`src/rtl/dbus_arb.sv`:
```
// Wishbone-classic arbiter: port 0 has priority, a starvation counter forces
// round-robin turns for ports 1..N-1, and a watchdog completes hung slave cycles.
module dbus_arb #(
    parameter int          N            = 3,
    parameter int          STARVE_LIMIT = 4,
    parameter int          TIMEOUT      = 255,
    parameter logic [31:0] ERR_DATA     = 32'hDEAD_BEEF
) (
    input  logic            wb_clk,
    input  logic            wb_rst_n,
    input  logic [N-1:0]    m_cyc,
    input  logic [N-1:0]    m_we,
    input  logic [4*N-1:0]  m_sel,
    input  logic [32*N-1:0] m_adr,
    input  logic [32*N-1:0] m_dat,
    output logic [N-1:0]    m_ack,
    output logic [32*N-1:0] m_rdt,
    output logic            x_cyc,
    output logic            x_we,
    output logic [3:0]      x_sel,
    output logic [31:0]     x_adr,
    output logic [31:0]     x_dat,
    input  logic            x_ack,
    input  logic [31:0]     x_rdt,
    output logic [N-1:0]    grant,
    output logic            timeout
);

    localparam int PW      = $clog2(N);
    localparam int SW      = $clog2(STARVE_LIMIT + 1);
    localparam int WDW     = (TIMEOUT > 1) ? $clog2(TIMEOUT) : 1;
    localparam int TO_LAST = (TIMEOUT > 0) ? TIMEOUT - 1 : 0;
    localparam bit WD_EN   = (TIMEOUT > 0);

    typedef enum logic [1:0] {
        ST_IDLE  = 2'd0,
        ST_GRANT = 2'd1,
        ST_DONE  = 2'd2
    } state_t;

    state_t          state_r, state_s;
    logic [N-1:0]    grant_r, m_ack_r;
    logic [32*N-1:0] m_rdt_r, rdt_next_s;
    logic            x_cyc_r, timeout_r;
    logic [SW-1:0]   starve_r;
    logic [PW-1:0]   ptr_r, low_win_s, win_s;
    logic [WDW-1:0]  wdog_r;
    logic            low_req_s, low_found_s, pick0_s, wd_expire_s;
    logic            arb_load_s, complete_s, fire_s;
    logic [31:0]     cap_s;

    // Arbitration: port 0 unless starved low ports are waiting, else rotate from ptr_r
    always_comb begin
        int idx;
        idx         = 0;
        low_win_s   = '0;
        low_found_s = 1'b0;
        low_req_s   = |m_cyc[N-1:1];
        for (int k = 0; k < N - 1; k++) begin
            idx = int'(ptr_r) + k;
            idx = (idx > N - 1) ? idx - (N - 1) : idx;
            if (!low_found_s && m_cyc[PW'(idx)]) begin
                low_found_s = 1'b1;
                low_win_s   = PW'(idx);
            end else begin
                low_found_s = low_found_s;
            end
        end
        pick0_s = m_cyc[0] && (!low_req_s || (starve_r < SW'(STARVE_LIMIT)));
        win_s   = pick0_s ? '0 : low_win_s;
    end

    assign wd_expire_s = WD_EN && (wdog_r == WDW'(TO_LAST));

    // Next state and completion decision
    always_comb begin
        state_s    = state_r;
        arb_load_s = 1'b0;
        complete_s = 1'b0;
        fire_s     = 1'b0;
        cap_s      = 32'd0;
        case (state_r)
            ST_IDLE: begin
                if (|m_cyc) begin
                    state_s    = ST_GRANT;
                    arb_load_s = 1'b1;
                end else begin
                    state_s = ST_IDLE;
                end
            end
            ST_GRANT: begin
                if (x_ack) begin
                    state_s    = ST_DONE;
                    complete_s = 1'b1;
                    cap_s      = x_rdt;
                end else if (wd_expire_s) begin
                    state_s    = ST_DONE;
                    complete_s = 1'b1;
                    fire_s     = 1'b1;
                    cap_s      = x_we ? 32'd0 : ERR_DATA;
                end else begin
                    state_s = ST_GRANT;
                end
            end
            ST_DONE: state_s = ST_IDLE;
            default: state_s = ST_IDLE;
        endcase
    end

    // Slave-side mux and read-data slot placement, both steered by the one-hot grant
    always_comb begin
        x_we       = 1'b0;
        x_sel      = 4'd0;
        x_adr      = 32'd0;
        x_dat      = 32'd0;
        rdt_next_s = '0;
        for (int i = 0; i < N; i++) begin
            x_we  = x_we | (m_we[i] & grant_r[i]);
            x_sel = x_sel | (m_sel[4*i +: 4] & {4{grant_r[i]}});
            x_adr = x_adr | (m_adr[32*i +: 32] & {32{grant_r[i]}});
            x_dat = x_dat | (m_dat[32*i +: 32] & {32{grant_r[i]}});
            rdt_next_s[32*i +: 32] = grant_r[i] ? cap_s : 32'd0;
        end
    end

    // State, grant, watchdog and fairness registers
    always_ff @(posedge wb_clk) begin
        if (!wb_rst_n) begin
            state_r   <= ST_IDLE;
            grant_r   <= '0;
            x_cyc_r   <= 1'b0;
            m_ack_r   <= '0;
            m_rdt_r   <= '0;
            timeout_r <= 1'b0;
            starve_r  <= '0;
            ptr_r     <= PW'(1);
            wdog_r    <= '0;
        end else begin
            state_r   <= state_s;
            x_cyc_r   <= (state_s == ST_GRANT);
            m_ack_r   <= complete_s ? grant_r : '0;
            m_rdt_r   <= complete_s ? rdt_next_s : '0;
            timeout_r <= fire_s;
            wdog_r    <= ((state_r == ST_GRANT) && !complete_s) ? wdog_r + WDW'(1) : '0;
            if (arb_load_s) begin
                grant_r <= {{(N-1){1'b0}}, 1'b1} << win_s;
            end else if (state_r == ST_DONE) begin
                grant_r <= '0;
            end else begin
                grant_r <= grant_r;
            end
            // Starvation counts only port-0 wins that bypassed a waiting low port
            if (arb_load_s && pick0_s) begin
                if (!low_req_s) begin
                    starve_r <= '0;
                end else if (starve_r == SW'(STARVE_LIMIT)) begin
                    starve_r <= starve_r;
                end else begin
                    starve_r <= starve_r + SW'(1);
                end
                ptr_r <= ptr_r;
            end else if (arb_load_s) begin
                starve_r <= '0;
                ptr_r    <= (low_win_s == PW'(N - 1)) ? PW'(1) : low_win_s + PW'(1);
            end else begin
                starve_r <= starve_r;
                ptr_r    <= ptr_r;
            end
        end
    end

    assign m_ack   = m_ack_r;
    assign m_rdt   = m_rdt_r;
    assign x_cyc   = x_cyc_r;
    assign grant   = grant_r;
    assign timeout = timeout_r;

endmodule

```
`config.mk`:
```
export PLATFORM = asap7
export DESIGN_NAME = dbus_arb
export DESIGN_NICKNAME = d
export VERILOG_FILES = /design/src/rtl/dbus_arb.sv
export SDC_FILE = /design/constraint.sdc
export NUM_CORES = 1
export LEC_CHECK = 0
export BUFFER_PORTS_ARGS = -buffer_cell BUFx2_ASAP7_75t_R
export CAP_MARGIN = 20
export CELL_PAD_IN_SITES_DETAIL_PLACEMENT = 1
export CELL_PAD_IN_SITES_GLOBAL_PLACEMENT = 2
export CORE_UTILIZATION = 26
export CORNER = BC
export CTS_CLUSTER_DIAMETER = 5
export DETAILED_ROUTE_END_ITERATION = 10
export PLACE_DENSITY = 0.92
export SLEW_MARGIN = 10
export SYNTH_ARGS = -nofsm -noshare
export SYNTH_HDL_FRONTEND = slang
export SYNTH_SLANG_ARGS = --single-unit
```
`constraint.sdc`:
```
# times in ps, capacitances in fF
create_clock -name wb_clk -period 520 [get_ports wb_clk]
set_input_delay 26 -clock wb_clk [delete_from_list [all_inputs] [get_ports wb_clk]]
set_output_delay 26 -clock wb_clk [all_outputs]
set_load 5 [all_outputs]
```
==> results.sh <==
export IMPL_outcome="completed"
export IMPL_synth_seq_cells=118
export IMPL_synth_distinct_cells=29
export IMPL_finalCritPeriodShare_pct=60.6
export IMPL_synth_adder_area_share_pct=0
export IMPL_synth_comb_area_leader="compound AO/OA/AOI/OAI gates"
export IMPL_hold_class="in2reg"
export IMPL_period_needed_ps=315
export IMPL_nNetsFinal=1235
export IMPL_cts_num_sinks=118
export IMPL_clockBufferDepth=2
export IMPL_rows=62
export IMPL_syn_to_final_growth_pct=53.2
export IMPL_crit_chain="INVx1, BUFx3, AO222x2, BUFx2"
export IMPL_peakVddDrop_uv=2370
export IMPL_place_inst=1039
export IMPL_rsz0062_at_grt="no"
export IMPL_synth_top_area_share_pct=45.8
export IMPL_htreeDepth=4
export IMPL_ys_top_cells_by_count="DFFHQNx1 (118), INVx1 (111), OA21x2 (82)"
export IMPL_synth_compound_area_share_pct=29.5
export IMPL_drt_iter0_drc=246
export IMPL_finalHoldViolCount=0
export IMPL_drive_above_1_share_pct=70.2
export IMPL_grt_pass1_vias=7398
export IMPL_routed_wl_um=3140
export IMPL_fin_cells=1127
export IMPL_start_util_pct=26.5
export IMPL_yosysWarnings=1
export IMPL_path_class="reg2out"
export IMPL_crit_path_max_incr_delay_ps=63
export IMPL_portBuffers=417
export IMPL_crit_family="buffers and inverters"
export IMPL_fmax_ghz=3.17
export IMPL_gp_congestion=0.611
export IMPL_synth_simple_area_share_pct=11.6
export IMPL_die_h_um=19.0
export IMPL_postCtsSetupRepairBufs=0
export IMPL_maxCapViolations=0
export IMPL_slew_headroom_pct=36.6
export IMPL_syn_num_nets=785
export IMPL_tns_ps=0
export IMPL_yosysMostFrequentCell="DFFHQNx1"
export IMPL_clk_pin_slew_ps=12
export IMPL_leakage_nw=75.5
export IMPL_worst_slew_pin_transition_ps=203
export IMPL_drt_first_pass_iters=4
export IMPL_cts_tree="done"
export IMPL_synthCells=540
export IMPL_grt_max_degree=71
export IMPL_vias_per_cell=6.77
export IMPL_synth_area_leader_cell="DFFHQNx1"
export IMPL_track_usage_pct=10.2
export IMPL_p_total_mw=1.00
export IMPL_end_kind="primary output"
export IMPL_fp_dieArea_um2=361
export IMPL_setup_violations=0
export IMPL_worst_ep_required_time_ps=494
export IMPL_finalMaxSlewViolations=0
export IMPL_routedWlPerCell_um=2.78
export IMPL_ys_seq_area_share_pct=45.8
export IMPL_clock_skew_ps=3.13
export IMPL_die_w_um=19.0
export IMPL_vias=7634
export IMPL_antennaDiodeCount=0
export IMPL_p_per_area_nw_per_um2=8710
export IMPL_netlist_area_um2=75.1
export IMPL_core_area_um2=284
export IMPL_ioPinCount=418
export IMPL_synth_flop_cell="DFFHQNx1"
export IMPL_cpMaxStageDelayCell="AO222x2"
export IMPL_postRouteAntennaNets=0
export IMPL_synth_top_cells_by_area="DFFHQNx1 (46%), AO222x2 (16%), OA21x2 (11%)"
export IMPL_cts_root_buf="BUFx4"
export IMPL_cts_buffers=17
export IMPL_grt_pass1_wl_um=4410
export IMPL_path_max_fanout=70
export IMPL_clk_latency_ps=60
export IMPL_synth_xor_area_share_pct=0.427
export IMPL_grt_overflow=0
export IMPL_cp_start_kind="flip-flop"
export IMPL_hpwlAfterDp_um=2490
export IMPL_drc=0
export IMPL_avgSynthCellArea_um2=0.139
export IMPL_path_buf_inv=3
export IMPL_async_flop_share_pct=0
export IMPL_crit_arrival_ps=289
-- layout by cell type, fill, tap and decap left out, types with 2 or more instances in the layout --
cell type / count
BUFx3: 4
OA211x2: 8
BUFx12: 3
INVx6: 3
AOI21x1: 2
OAI21x1: 2
AND4x1: 2
AO21x1: 2
BUFx24: 2
AND2x2: 28
INVx3: 2
INVx5: 4
OR5x1: 2
OR3x1: 2
BUFx2: 473
AO222x2: 68
NOR2x1: 10
NAND2x1: 10
INVx1: 111
OA21x2: 82
DFFHQNx1: 118
BUFx10: 16
OR2x2: 2
AND3x1: 35
-- where the power goes --
part | leakage (nW) | total (mW) | switching, mW | internal (mW)
clock network | 5.61 | 0.453 | 0.164 | 0.288
registers | 19.4 | 0.350 | 0.00290 | 0.347
logic | 50.5 | 0.200 | 0.103 | 0.0968
total | 75.5 | 1.00 | 0.270 | 0.732
-- through the flow --
stage	utilization, %	setup slack (ps)	hold WS, ps	cell area (µm²)
4_1_cts	40.5	233	1.08	115
3_3_place_gp	37.0	258	39.3	105
2_1_floorplan	-	336	25.5	75.1
5_1_grt	40.5	210	0.237	115
3_5_place_dp	37.0	253	39.8	105
6_report	40.5	205	2.49	115
-- final cells by class --
class	instances	area (µm²)
clock buffers	23	5.06
clock inverters	9	0.904
fillers	1851	169
inverters	112	4.91
multi-input cells	263	31.2
flip-flops and latches	118	34.4
well taps	124	3.62
repair buffers	478	35.0
-- worst paths after layout --
| path | cells after the start | end | from | slack (ps) |
|---|---|---|---|---|
| setup / recovery | 4 | x_sel[2] | grant[0]$_SDFFE_PN0P_ | 205 |
| hold / removal | 3 | starve_r[1]$_SDFFE_PN0P_ | wb_rst_n | 2 |
| setup reg to reg | 5 | m_rdt[35]$_SDFF_PN0_ | wdog_r[1]$_SDFF_PN0_ | 247 |
| hold reg to reg | 2 | wdog_r[6]$_SDFF_PN0_ | wdog_r[6]$_SDFF_PN0_ | 49 |
-- worst reg2reg max path, stage by stage, from the launching register on --
cell and delay, ps:
DFFHQNx1 53, NOR2x2 12, AND5x2 37, AND4x1 81
BUFx6f 45, OA21x2 36
-- routing by layer --
layer / wire [µm] / up-vias / GRT usage [%]
M7: 0 / - / 0
M4: 603 / 288 / 9.50
M6: 0 / 0 / 0
M2: 1020 / 3782 / 19.1
M3: 1150 / 757 / 16.0
M1: - / 2805 / -
M5: 358 / 2 / 6.70
-- sequential cells by signal, indices dropped and copies added, names as in the netlist --
signal,count
m_rdt,96
wdog_r,8
grant,3
m_ack,3
starve_r,3
ptr_r,2
state_r,1
timeout,1
x_cyc,1
-- kinds of logic after synthesis --
logic type | after synthesis
buffers and inverters | 159
and+or+nand+nor | 95
xor gates and xnor gates | 2
AOI/OAI and AO/OA | 166
DFF | 118
-- what timing repair did --
action | in CTS | in global routing
hold buffers | 55 | 1
resized for setup | 0 | 0
hold endpoints to repair | 106 | 3
No activity file was read; power rests on OpenSTA's default activity.
